--- src/rtl/dcache_defs.v ---
// Shared FSM state encodings for the data cache controller.
`ifndef DCACHE_DEFS_V
`define DCACHE_DEFS_V

`define DCACHE_ST_W   2
`define DCACHE_IDLE   2'd0
`define DCACHE_REFILL 2'd1
`define DCACHE_WRITE  2'd2

`endif

--- src/rtl/dcache_pkg.sv ---
// Common types for the direct-mapped write-through data cache.
// State encodings come from the shared header so every user agrees on them.
package dcache_pkg;
`include "dcache_defs.v"

  typedef enum logic [`DCACHE_ST_W-1:0] {
    ST_IDLE   = `DCACHE_IDLE,
    ST_REFILL = `DCACHE_REFILL,
    ST_WRITE  = `DCACHE_WRITE
  } state_t;

  localparam int ADDR_W = 32;
  localparam int DATA_W = 32;

  // Width of a field that may legitimately be zero bits wide; keep at least 1.
  function automatic int min1_clog2(input int n);
    return (n <= 1) ? 1 : $clog2(n);
  endfunction
endpackage

--- src/rtl/dcache_store.sv ---
// Valid/tag/data arrays of the cache: combinational read, synchronous writes.
// Reset clears only the valid bits; tags and data keep their contents.
module dcache_store
  import dcache_pkg::*;
#(
  parameter int LINES = 16,
  parameter int WORDS = 4,
  parameter int IDX_W = 4,
  parameter int OFF_W = 2,
  parameter int TAG_W = 26
) (
  input  logic              clk,
  input  logic              reset,
  input  logic [IDX_W-1:0]  i_rd_index,
  input  logic [OFF_W-1:0]  i_rd_offset,
  output logic              o_rd_valid,
  output logic [TAG_W-1:0]  o_rd_tag,
  output logic [DATA_W-1:0] o_rd_word,
  input  logic              i_word_we,
  input  logic [IDX_W-1:0]  i_word_index,
  input  logic [OFF_W-1:0]  i_word_offset,
  input  logic [DATA_W-1:0] i_word_data,
  input  logic              i_line_we,
  input  logic [IDX_W-1:0]  i_line_index,
  input  logic [TAG_W-1:0]  i_line_tag
);

  logic [LINES-1:0]  r_valid;
  logic [TAG_W-1:0]  r_tag  [LINES];
  logic [DATA_W-1:0] r_data [LINES][WORDS];

  // Read port: lookup of the line addressed by the current CPU request.
  always_comb begin
    o_rd_valid = r_valid[i_rd_index];
    o_rd_tag   = r_tag[i_rd_index];
    o_rd_word  = r_data[i_rd_index][i_rd_offset];
  end

  // Valid bits: cleared by reset, set when a refill finishes its last beat.
  always_ff @(posedge clk) begin
    if (reset) begin
      r_valid <= '0;
    end else if (i_line_we) begin
      r_valid[i_line_index] <= 1'b1;
    end
  end

  // Tag and data arrays: no reset, written by refill beats and store hits.
  always_ff @(posedge clk) begin
    if (i_word_we) begin
      r_data[i_word_index][i_word_offset] <= i_word_data;
    end
    if (i_line_we) begin
      r_tag[i_line_index] <= i_line_tag;
    end
  end

endmodule

--- src/rtl/dcache.sv ---
// Direct-mapped, write-through, no-write-allocate data cache controller.
// Optional hit/miss statistics outputs are enabled with DCACHE_STATS_EN.
//
// Backing-memory handshake: a beat is offered while mem_req is high, with
// mem_we/mem_addr/mem_wdata held stable; it completes in the cycle where
// mem_req and mem_ack are both high. mem_ack is ignored while mem_req is low.
module dcache
  import dcache_pkg::*;
#(
  parameter int LINES = 16,
  parameter int WORDS = 4
) (
  input  logic        clk,
  input  logic        reset,
  input  logic [31:0] addr,
  input  logic [31:0] wdata,
  input  logic        memread,
  input  logic        memwrite,
  output logic [31:0] rdata,
  output logic        stall,
  output logic        mem_req,
  output logic        mem_we,
  output logic [31:0] mem_addr,
  output logic [31:0] mem_wdata,
  input  logic [31:0] mem_rdata,
  input  logic        mem_ack,
  output logic [1:0]  o_dbg_state
`ifdef DCACHE_STATS_EN
  ,
  output logic [31:0] hit_count,
  output logic [31:0] miss_count
`endif
);

  localparam int OFF_BITS = $clog2(WORDS);
  localparam int OFF_W    = min1_clog2(WORDS);
  localparam int IDX_W    = $clog2(LINES);
  localparam int TAG_W    = 30 - OFF_BITS - IDX_W;

  state_t           r_state;
  state_t           w_state_next;
  logic [OFF_W-1:0] r_beat;
  logic             r_wr_done;

  logic [29:0]      w_word_addr;
  logic [29:0]      w_line_base;
  logic [OFF_W-1:0] w_offset;
  logic [IDX_W-1:0] w_index;
  logic [TAG_W-1:0] w_tag;
  logic             w_last_beat;

  logic             w_rd_valid;
  logic [TAG_W-1:0] w_rd_tag;
  logic [31:0]      w_rd_word;
  logic             w_hit;

  logic             w_word_we;
  logic [OFF_W-1:0] w_word_off;
  logic [31:0]      w_word_data;
  logic             w_line_we;
  logic             w_hit_evt;
  logic             w_miss_evt;
  logic             w_unused_addr;

  // Address split into offset / index / tag of the word address.
  always_comb begin
    w_word_addr = addr[31:2];
    w_line_base = w_word_addr & ~30'(WORDS - 1);
    w_offset    = OFF_W'(w_word_addr & 30'(WORDS - 1));
    w_index     = IDX_W'(w_word_addr >> OFF_BITS);
    w_tag       = TAG_W'(w_word_addr >> (OFF_BITS + IDX_W));
    w_last_beat = (r_beat == OFF_W'(WORDS - 1));
    w_hit       = w_rd_valid && (w_rd_tag == w_tag);
  end

  assign w_unused_addr = ^addr[1:0];
  assign o_dbg_state   = r_state;

  dcache_store #(
    .LINES (LINES),
    .WORDS (WORDS),
    .IDX_W (IDX_W),
    .OFF_W (OFF_W),
    .TAG_W (TAG_W)
  ) u_store (
    .clk           (clk),
    .reset         (reset),
    .i_rd_index    (w_index),
    .i_rd_offset   (w_offset),
    .o_rd_valid    (w_rd_valid),
    .o_rd_tag      (w_rd_tag),
    .o_rd_word     (w_rd_word),
    .i_word_we     (w_word_we),
    .i_word_index  (w_index),
    .i_word_offset (w_word_off),
    .i_word_data   (w_word_data),
    .i_line_we     (w_line_we),
    .i_line_index  (w_index),
    .i_line_tag    (w_tag)
  );

  // State register.
  always_ff @(posedge clk) begin
    if (reset) begin
      r_state <= ST_IDLE;
    end else begin
      r_state <= w_state_next;
    end
  end

  // Refill beat counter: advances on each read ack, back to 0 after the last.
  always_ff @(posedge clk) begin
    if (reset) begin
      r_beat <= '0;
    end else if ((r_state == ST_REFILL) && mem_ack) begin
      r_beat <= w_last_beat ? '0 : r_beat + 1'b1;
    end
  end

  // Marks the cycle after a store completes: the held store request is
  // ignored so the pipeline advances and the store is not issued twice.
  always_ff @(posedge clk) begin
    if (reset) begin
      r_wr_done <= 1'b0;
    end else begin
      r_wr_done <= (r_state == ST_WRITE) && mem_ack;
    end
  end

  // Next-state, CPU-side and memory-side outputs; all zero while in reset.
  always_comb begin
    w_state_next = r_state;
    stall        = 1'b0;
    rdata        = '0;
    mem_req      = 1'b0;
    mem_we       = 1'b0;
    mem_addr     = '0;
    mem_wdata    = '0;
    w_word_we    = 1'b0;
    w_word_off   = w_offset;
    w_word_data  = wdata;
    w_line_we    = 1'b0;
    w_hit_evt    = 1'b0;
    w_miss_evt   = 1'b0;
    if (!reset) begin
      case (r_state)
        ST_IDLE: begin
          if (!r_wr_done) begin
            if (memwrite) begin
              stall        = 1'b1;
              w_state_next = ST_WRITE;
            end else if (memread) begin
              if (w_hit) begin
                rdata     = w_rd_word;
                w_hit_evt = 1'b1;
              end else begin
                stall        = 1'b1;
                w_miss_evt   = 1'b1;
                w_state_next = ST_REFILL;
              end
            end
          end
        end
        ST_REFILL: begin
          stall    = 1'b1;
          mem_req  = 1'b1;
          mem_addr = {w_line_base | 30'(r_beat), 2'b00};
          if (mem_ack) begin
            w_word_we   = 1'b1;
            w_word_off  = r_beat;
            w_word_data = mem_rdata;
            if (w_last_beat) begin
              w_line_we    = 1'b1;
              w_state_next = ST_IDLE;
            end
          end
        end
        ST_WRITE: begin
          stall     = 1'b1;
          mem_req   = 1'b1;
          mem_we    = 1'b1;
          mem_addr  = {addr[31:2], 2'b00};
          mem_wdata = wdata;
          if (mem_ack) begin
            w_word_we    = w_hit;
            w_state_next = ST_IDLE;
          end
        end
        default: begin
          w_state_next = ST_IDLE;
        end
      endcase
    end
  end

`ifdef DCACHE_STATS_EN
  logic        r_fill_done;
  logic [31:0] r_hit_count;
  logic [31:0] r_miss_count;

  // Hit/miss counters; the hit that completes a refilled load is not a hit.
  always_ff @(posedge clk) begin
    if (reset) begin
      r_fill_done  <= 1'b0;
      r_hit_count  <= '0;
      r_miss_count <= '0;
    end else begin
      r_fill_done <= (r_state == ST_REFILL) && mem_ack && w_last_beat;
      if (w_hit_evt && !r_fill_done) begin
        r_hit_count <= r_hit_count + 32'd1;
      end
      if (w_miss_evt) begin
        r_miss_count <= r_miss_count + 32'd1;
      end
    end
  end

  assign hit_count  = r_hit_count;
  assign miss_count = r_miss_count;
`else
  logic w_unused_stats;
  assign w_unused_stats = w_hit_evt ^ w_miss_evt;
`endif

endmodule

--- config.mk ---
export PLATFORM = ihp-sg13g2
export DESIGN_NAME = dcache
export DESIGN_NICKNAME = d
export VERILOG_FILES = /design/src/rtl/dcache_pkg.sv /design/src/rtl/dcache_store.sv /design/src/rtl/dcache.sv
export VERILOG_INCLUDE_DIRS = /design/src /design/src/rtl
export SDC_FILE = /design/constraint.sdc
export NUM_CORES = 2
export LEC_CHECK = 0
export ABC_CLOCK_PERIOD_IN_PS = 5000
export BUFFER_PORTS_ARGS = -buffer_cell sg13g2_buf_4
export CORE_MARGIN = 17
export CORE_UTILIZATION = 30
export DETAILED_ROUTE_END_ITERATION = 10
export GPL_ROUTABILITY_DRIVEN = 0
export SLEW_MARGIN = 20
export SYNTH_ARGS = -nofsm -noshare
export SYNTH_HDL_FRONTEND = slang
export SYNTH_HIERARCHICAL = 1
export SYNTH_SLANG_ARGS = --single-unit
--- constraint.sdc ---
create_clock -name clk -period 5 [get_ports clk]
set_clock_uncertainty 0.1 [all_clocks]
set_input_delay 0.25 -clock clk [delete_from_list [all_inputs] [get_ports clk]]
set_output_delay 0.25 -clock clk [all_outputs]
set_load 0.02 [all_outputs]
# Yosys cells after proc, flatten, opt, wreduce, memory -nomap -nowiden
# Memories as Yosys holds them, arrays and structs flattened.
# Index checks and enable logic that the tools add are counted.
[totals]
memories = 2
ram_bits = 2432
reg_bits = 21
in_bits = 101
elab_cells = 90
[classes]
n_reduce_logical = 8
eq_ne = 10
muxes = 56
magnitude_cmp = 5
n_bitwise = 4
addsub = 1
[memory_table]
columns = ["name", "words", "width", "rd", "rd_clocked_by_memory_dff", "write_ports", "line_no", "source"]
rows = [
  ["u_store.r_data", 16, 128, 1, 0, 1, "dcache_store.sv:30", "logic [DATA_W-1:0] r_data [LINES][WORDS];"],
  ["u_store.r_tag", 16, 24, 1, 0, 1, "dcache_store.sv:29", "logic [TAG_W-1:0] r_tag [LINES];"],
]
[ops]
columns = ["operator", "n"]
rows = [
  ["$mux 32", 15],
  ["$mux 128", 1],
  ["$bmux 32 s2", 1],
  ["$demux 32 s2", 1],
  ["$pmux 32 s2", 1],
  ["$or 30x2->30", 1],
  ["$eq 24x24->1", 1],
  ["$mux 2", 11],
  ["$mux 1", 21],
  ["$or 16x16->16", 1],
  ["$ne 2x2->1 const B", 4],
  ["$ge 3x3->1 const B", 2],
  ["$ne 3x3->1 const B", 2],
  ["$not 2->3", 2],
  ["$pmux 2 s3", 1],
  ["$reduce_and 6->1", 1],
  ["$logic_and 1x1->1", 5],
  ["$lt 4x5->1 const B", 1],
  ["$bmux 1 s4", 1],
  ["$demux 1 s4", 1],
  ["$eq 2x2->1 const B", 2],
  ["$ge 4x1->1 const B", 1],
  ["$pmux 1 s2", 2],
  ["$lt 3x1->1 const B", 1],
  ["other kinds (4)", 4],
]

# Depth between registers and ports, before layout
[depth]
depth_word = 10
ltp_mapped = 22
depth_no_buf = 13

# Hierarchy
# Netlist, hierarchy kept.
[modules_own_cells]
columns = ["module", "area_each_um2", "cells_per_inst", "seq_area_each_um2", "n_inst"]
rows = [
  ["dcache_store", 210481.6, 7131, 119924.6, 1],
  ["dcache", 2833.8, 241, 244.9, 1],
]

# Least setup slack after synthesis
# OpenSTA, ideal clock, no wires.
[synth_path]
path_type = "input -> register"
startpoint = "input addr[6]"
endpoint = "memory u_store/r_data[2][100] in the netlist's numbering"
stages = 21
setup_time_ps = 122
t_arrival_ps = 2645
required_time_ps = 4778
slack_ps = 2132
path_cell_list = "buf_8 buf_16 buf_16 buf_8 buf_8 buf_8 mux4_1 mux4_1 xor2_1 nor4_2 nand4_1 nor2_1 a21o_1 nor2b_1 nand2b_1 buf_4 buf_8 nor2_1 buf_8 buf_8 mux2_1"
[synth_between]
elab_chain_len = 8
word_cells_on_any_way = 10
classes_between = "eq/ne (1); mux (7); reduce/logical (1); memory (1)"
[synth_lines]
columns = ["element", "line_no", "source"]
rows = [
  ["start, declared", "dcache.sv:15", "input logic [31:0] addr,"],
  ["$mem_v2 16x24", "-", ""],
  ["via w_rd_tag[3]", "dcache.sv:53", "logic [TAG_W-1:0] w_rd_tag;"],
  ["$eq 24x24->1", "dcache.sv:73", "w_hit = w_rd_valid && (w_rd_tag == w_tag);"],
  ["$logic_and 1x1->1", "dcache.sv:73", ""],
  ["$mux 1", "dcache.sv:184", "if (mem_ack) begin"],
  ["$pmux 1 s2", "dcache.sv:146", "case (r_state)"],
  ["$mux 1", "dcache.sv:145", "if (!reset) begin"],
  ["via w_word_we", "dcache.sv:57", "logic w_word_we;"],
  ["$mux 1", "dcache_store.sv:50", "if (i_word_we) begin"],
  ["$mux 128 (not written as such)", "dcache_store.sv:51", "r_data[i_word_index][i_word_offset] <= i_word_data;"],
  ["end, declared", "dcache_store.sv:30", ""],
]
# The timed path passes the listed nets, and every way through them passes these cells. The select of a mux whose other input is x is not followed.

# Final worst setup path
[layout_path]
startpoint = "input addr[6]"
endpoint = "output rdata[0]"
[layout_between]
elab_chain_len = 10
word_cells_on_any_way = 15
classes_between = "eq/ne (1); mux (11); reduce/logical (1); memory (2)"
[layout_lines]
columns = ["element", "line_no", "source"]
rows = [
  ["$mem_v2 16x128", "-", ""],
  ["$bmux 32 s2", "dcache_store.sv:36", "o_rd_word = r_data[i_rd_index][i_rd_offset];"],
  ["$mux 32 (not written as such) (2 in series)", "dcache_store.sv:36", ""],
  ["via w_rd_word[0]", "dcache.sv:54", "logic [31:0] w_rd_word;"],
  ["$mux 32", "dcache.sv:153", "if (w_hit) begin"],
  ["$mux 32", "dcache.sv:152", "end else if (memread) begin"],
  ["$mux 32", "dcache.sv:149", "if (memwrite) begin"],
  ["$mux 32", "dcache.sv:148", "if (!r_wr_done) begin"],
  ["$mux 32", "dcache.sv:146", ""],
  ["$mux 32", "dcache.sv:145", ""],
  ["end, declared", "dcache.sv:19", "output logic [31:0] rdata,"],
]
# The timed path passes the listed nets, and every way through them passes these cells. The select of a mux whose other input is x is not followed.

==> results.json <==
{
  "status": "finished, final reports clean",
  "cp-startpoint": "addr[6]",
  "post_cts_resized": 0,
  "crit_fanout": 8,
  "drv_fanout": 0,
  "cts.sinks": 2453,
  "path_cells": "buf_4 -> buf_2 -> buf_2 -> buf_2 -> buf_2 -> buf_1 -> buf_1 -> buf_1 -> buf_1 -> mux4_1 -> mux4_1 -> a21oi_1 -> o21ai_1 -> and2_1 -> buf_4",
  "synthDominantCellAreaShare_pct": 56.3,
  "r2r-start": "u_store/r_tag[3][8]",
  "tightest_slew_ps": 1130,
  "ir_worst_vdd_uv": 8000,
  "avgSynthCellArea_um2": 28.9,
  "syn_area_um2": 213000,
  "ant_nets": 0,
  "crit_slowest_cell": "buf_1",
  "synthDistinctLibCells": 38,
  "yosysSeqAreaShare_pct": 56.3,
  "final_core_util_pct": 35.1,
  "setup_viol": 0,
  "globalRouteTotalUtil_pct": 7.28,
  "total_power_mw": 46.7,
  "worstHoldEndpoint": "u_store/r_data[15][9]",
  "min_from": "mem_rdata[9]",
  "synth.largest_area_cell": "dfrbpq_1",
  "insertion_delay_ps": 450,
  "wl_per_cell_um": 41.8,
  "rr_worst_depth": 16,
  "synth_seq_cells": 2453,
  "numCtsBuffers": 380,
  "clock_tree.htree_level_count": 6,
  "cellPowerDensity_nw_per_um2": 188,
  "grt-ovfl-total": 0,
  "netlist_instances": 7372,
  "tns_ps": 0,
  "synth_xor_area_share_pct": 0.116,
  "synth_ff_type": "dfrbpq_1",
  "dpl.hpwl_um": 335000,
  "die_width_um": 877,
  "io_buffers": 197,
  "drv_cap": 0,
  "ys_warn_count": 4,
  "core_area_um2": 707000,
  "tap-cell-count": 0,
  "leakagePower_nw": 30300,
  "min_path_type": "primary input to flip-flop",
  "synth_compound_area_share_pct": 0.992,
  "fin_hold_ws_ps": 174,
  "yosys-top-cells-area": "dfrbpq_1 (56%), mux2_1 (22%), mux4_1 (12%), buf_8 (3.5%), buf_1 (1.1%)",
  "synth_comb_area_leader": "multiplexers",
  "fin_crit_sh_pct": 85.5,
  "synthMuxAreaShare_pct": 33.9,
  "via_count": 65150,
  "drive_gt1_share_pct": 7.46,
  "max_stage_delay_ps": 390,
  "crit_path_start_kind": "primary input",
  "end_kind": "output pin",
  "r2r-end": "u_store/r_data[0][121]",
  "row_count": 222,
  "initial_core_util_pct": 30.2,
  "vias_per_cell": 6.06,
  "drcViolationCount": 0,
  "fmax_ghz": 0.234,
  "n_fill_cell": 42522,
  "area_growth_pct": 16.3,
  "antenna_found_initial": 9,
  "root_buffer": "buf_16",
  "die-area_um2": 770000,
  "grt_pass1_vias": 71876,
  "rrSetupSlack_ps": 1220,
  "grt_pass1_wl_um": 634000,
  "postPlaceCellArea_um2": 230000,
  "clockBufferDepth": 4,
  "multiInputGateArea_um2": 79300,
  "regArea_um2": 120000,
  "synth-simple-area-share_pct": 2.18,
  "final_net_count": 10843,
  "min_path_cells": 3,
  "relSlewSlack_pct": 55.0,
  "arrival_ps": 3920,
  "cts_tree": "done",
  "worst_ep_required_time_ps": 4650,
  "pin_count": 202,
  "grt_start_max_net_pins": 9,
  "fp.dieH_um": 877,
  "rsz0062_at_grt": "false",
  "worstSetupPathType": "primary input to output pin",
  "clk_pin_slew_ps": 20,
  "drtIter0Drc": 2870,
  "wirelength_um": 450000,
  "fin_area_um2": 248000,
  "period_needed_ps": 4270,
  "firstDrtPassIters": 5,
  "slew_violations": 0,
  "hold_viol_final": 0
}
==> power breakdown <==
part           internal (mW)  switching, mW
Clock                   11.4           6.07
Combinational          0.990           1.07
Sequential              27.0          0.102
Total                   39.4           7.25
==> worst max path at each step <==
stage	end	cells past startpoint	slack (ps)
floorplan	u_store/r_data[2][100]	21	2130
global placement	u_store/r_data[0][116]	17	530
detailed placement	u_store/r_data[0][120]	17	530
CTS	rdata[0]	15	530
global route	rdata[0]	15	370
finish	rdata[0]	15	730
==> placed cells by master (no fill, tap or decap), types with 59 or more instances in the layout <==
| cell | synthesis | routed |
|---|---|---|
| mux4_1 | 681 | 681 |
| mux2_1 | 2555 | 2555 |
| dfrbpq_1 | 2453 | 2453 |
| tiehi | 2 | 2453 |
| nand2_1 | 59 | 59 |
| buf_16 | 21 | 393 |
| buf_4 | 157 | 232 |
| buf_2 | 57 | 127 |
| and2_1 | 110 | 110 |
| nor2_1 | 184 | 184 |
| buf_1 | 325 | 1010 |
| o21ai_1 | 83 | 83 |
| a21oi_1 | 76 | 76 |
==> through the flow <==
| stage | std cells | setup slack [ps] |
|---|---|---|
| 2_1_floorplan | 9824 | 2130 |
| 3_3_place_gp | 10324 | 527 |
| 3_5_place_dp | 10324 | 535 |
| 4_1_cts | 10755 | 530 |
| 5_1_grt | 10755 | 372 |
| 6_report | 10756 | 725 |
==> repair_timing <==
item / in CTS / in global routing
setup buffers: 0 / 0
hold buffers: 36 / 0
endpoints found under the hold margin: 285 / 0
==> flip-flops by register name (all words and copies together), names as in the netlist <==
signal           cells
u_store/r_valid     16
r_beat               2
u_store/r_data    2048
o_dbg_state          2
r_wr_done            1
u_store/r_tag      384
==> Yosys cell counts, types with 34 or more instances <==
cell type / count
mux2_1: 2555
dfrbpq_1: 2453
mux4_1: 681
buf_1: 325
buf_8: 321
nor2_1: 184
buf_4: 157
and2_1: 110
o21ai_1: 83
a21oi_1: 76
nand2_1: 59
buf_2: 57
nand2b_1: 51
a22oi_1: 49
nor2b_1: 34
==> cells by family after synthesis <==
family / Yosys count
AO/OA/AOI/OAI: 218
other: 3
buffers and inverters: 902
multiplexers: 3236
flip-flops: 2453
AND/OR/NAND/NOR: 543
XOR/XNOR: 17
==> layout make-up <==
class | count | share of cell area, %
Timing Repair Buffer | 1417 | 5.13
Multi-Input combinational cell | 4014 | 32.0
Clock inverter | 2 | 0.00512
Antenna cell | 1 | 0.00219
Inverter | 21 | 0.0490
Clock buffer | 393 | 7.19
Tie cell | 2455 | 7.18
Sequential cell | 2453 | 48.5
==> per-layer routing <==
layer   global-route usage, %  wire length, um
Metal5                      0               17
Metal4                  0.136             7540
Metal3                   12.7           212000
Metal2                   16.6           230000
==> critical path, delay by kind of cell <==
family,cells,cell delay (ps)
AO/OA/AOI/OAI,2,510
buffers and inverters,10,2450
multiplexers,2,520
AND/OR/NAND/NOR,1,160
No activity file was read; power rests on OpenSTA's default activity.
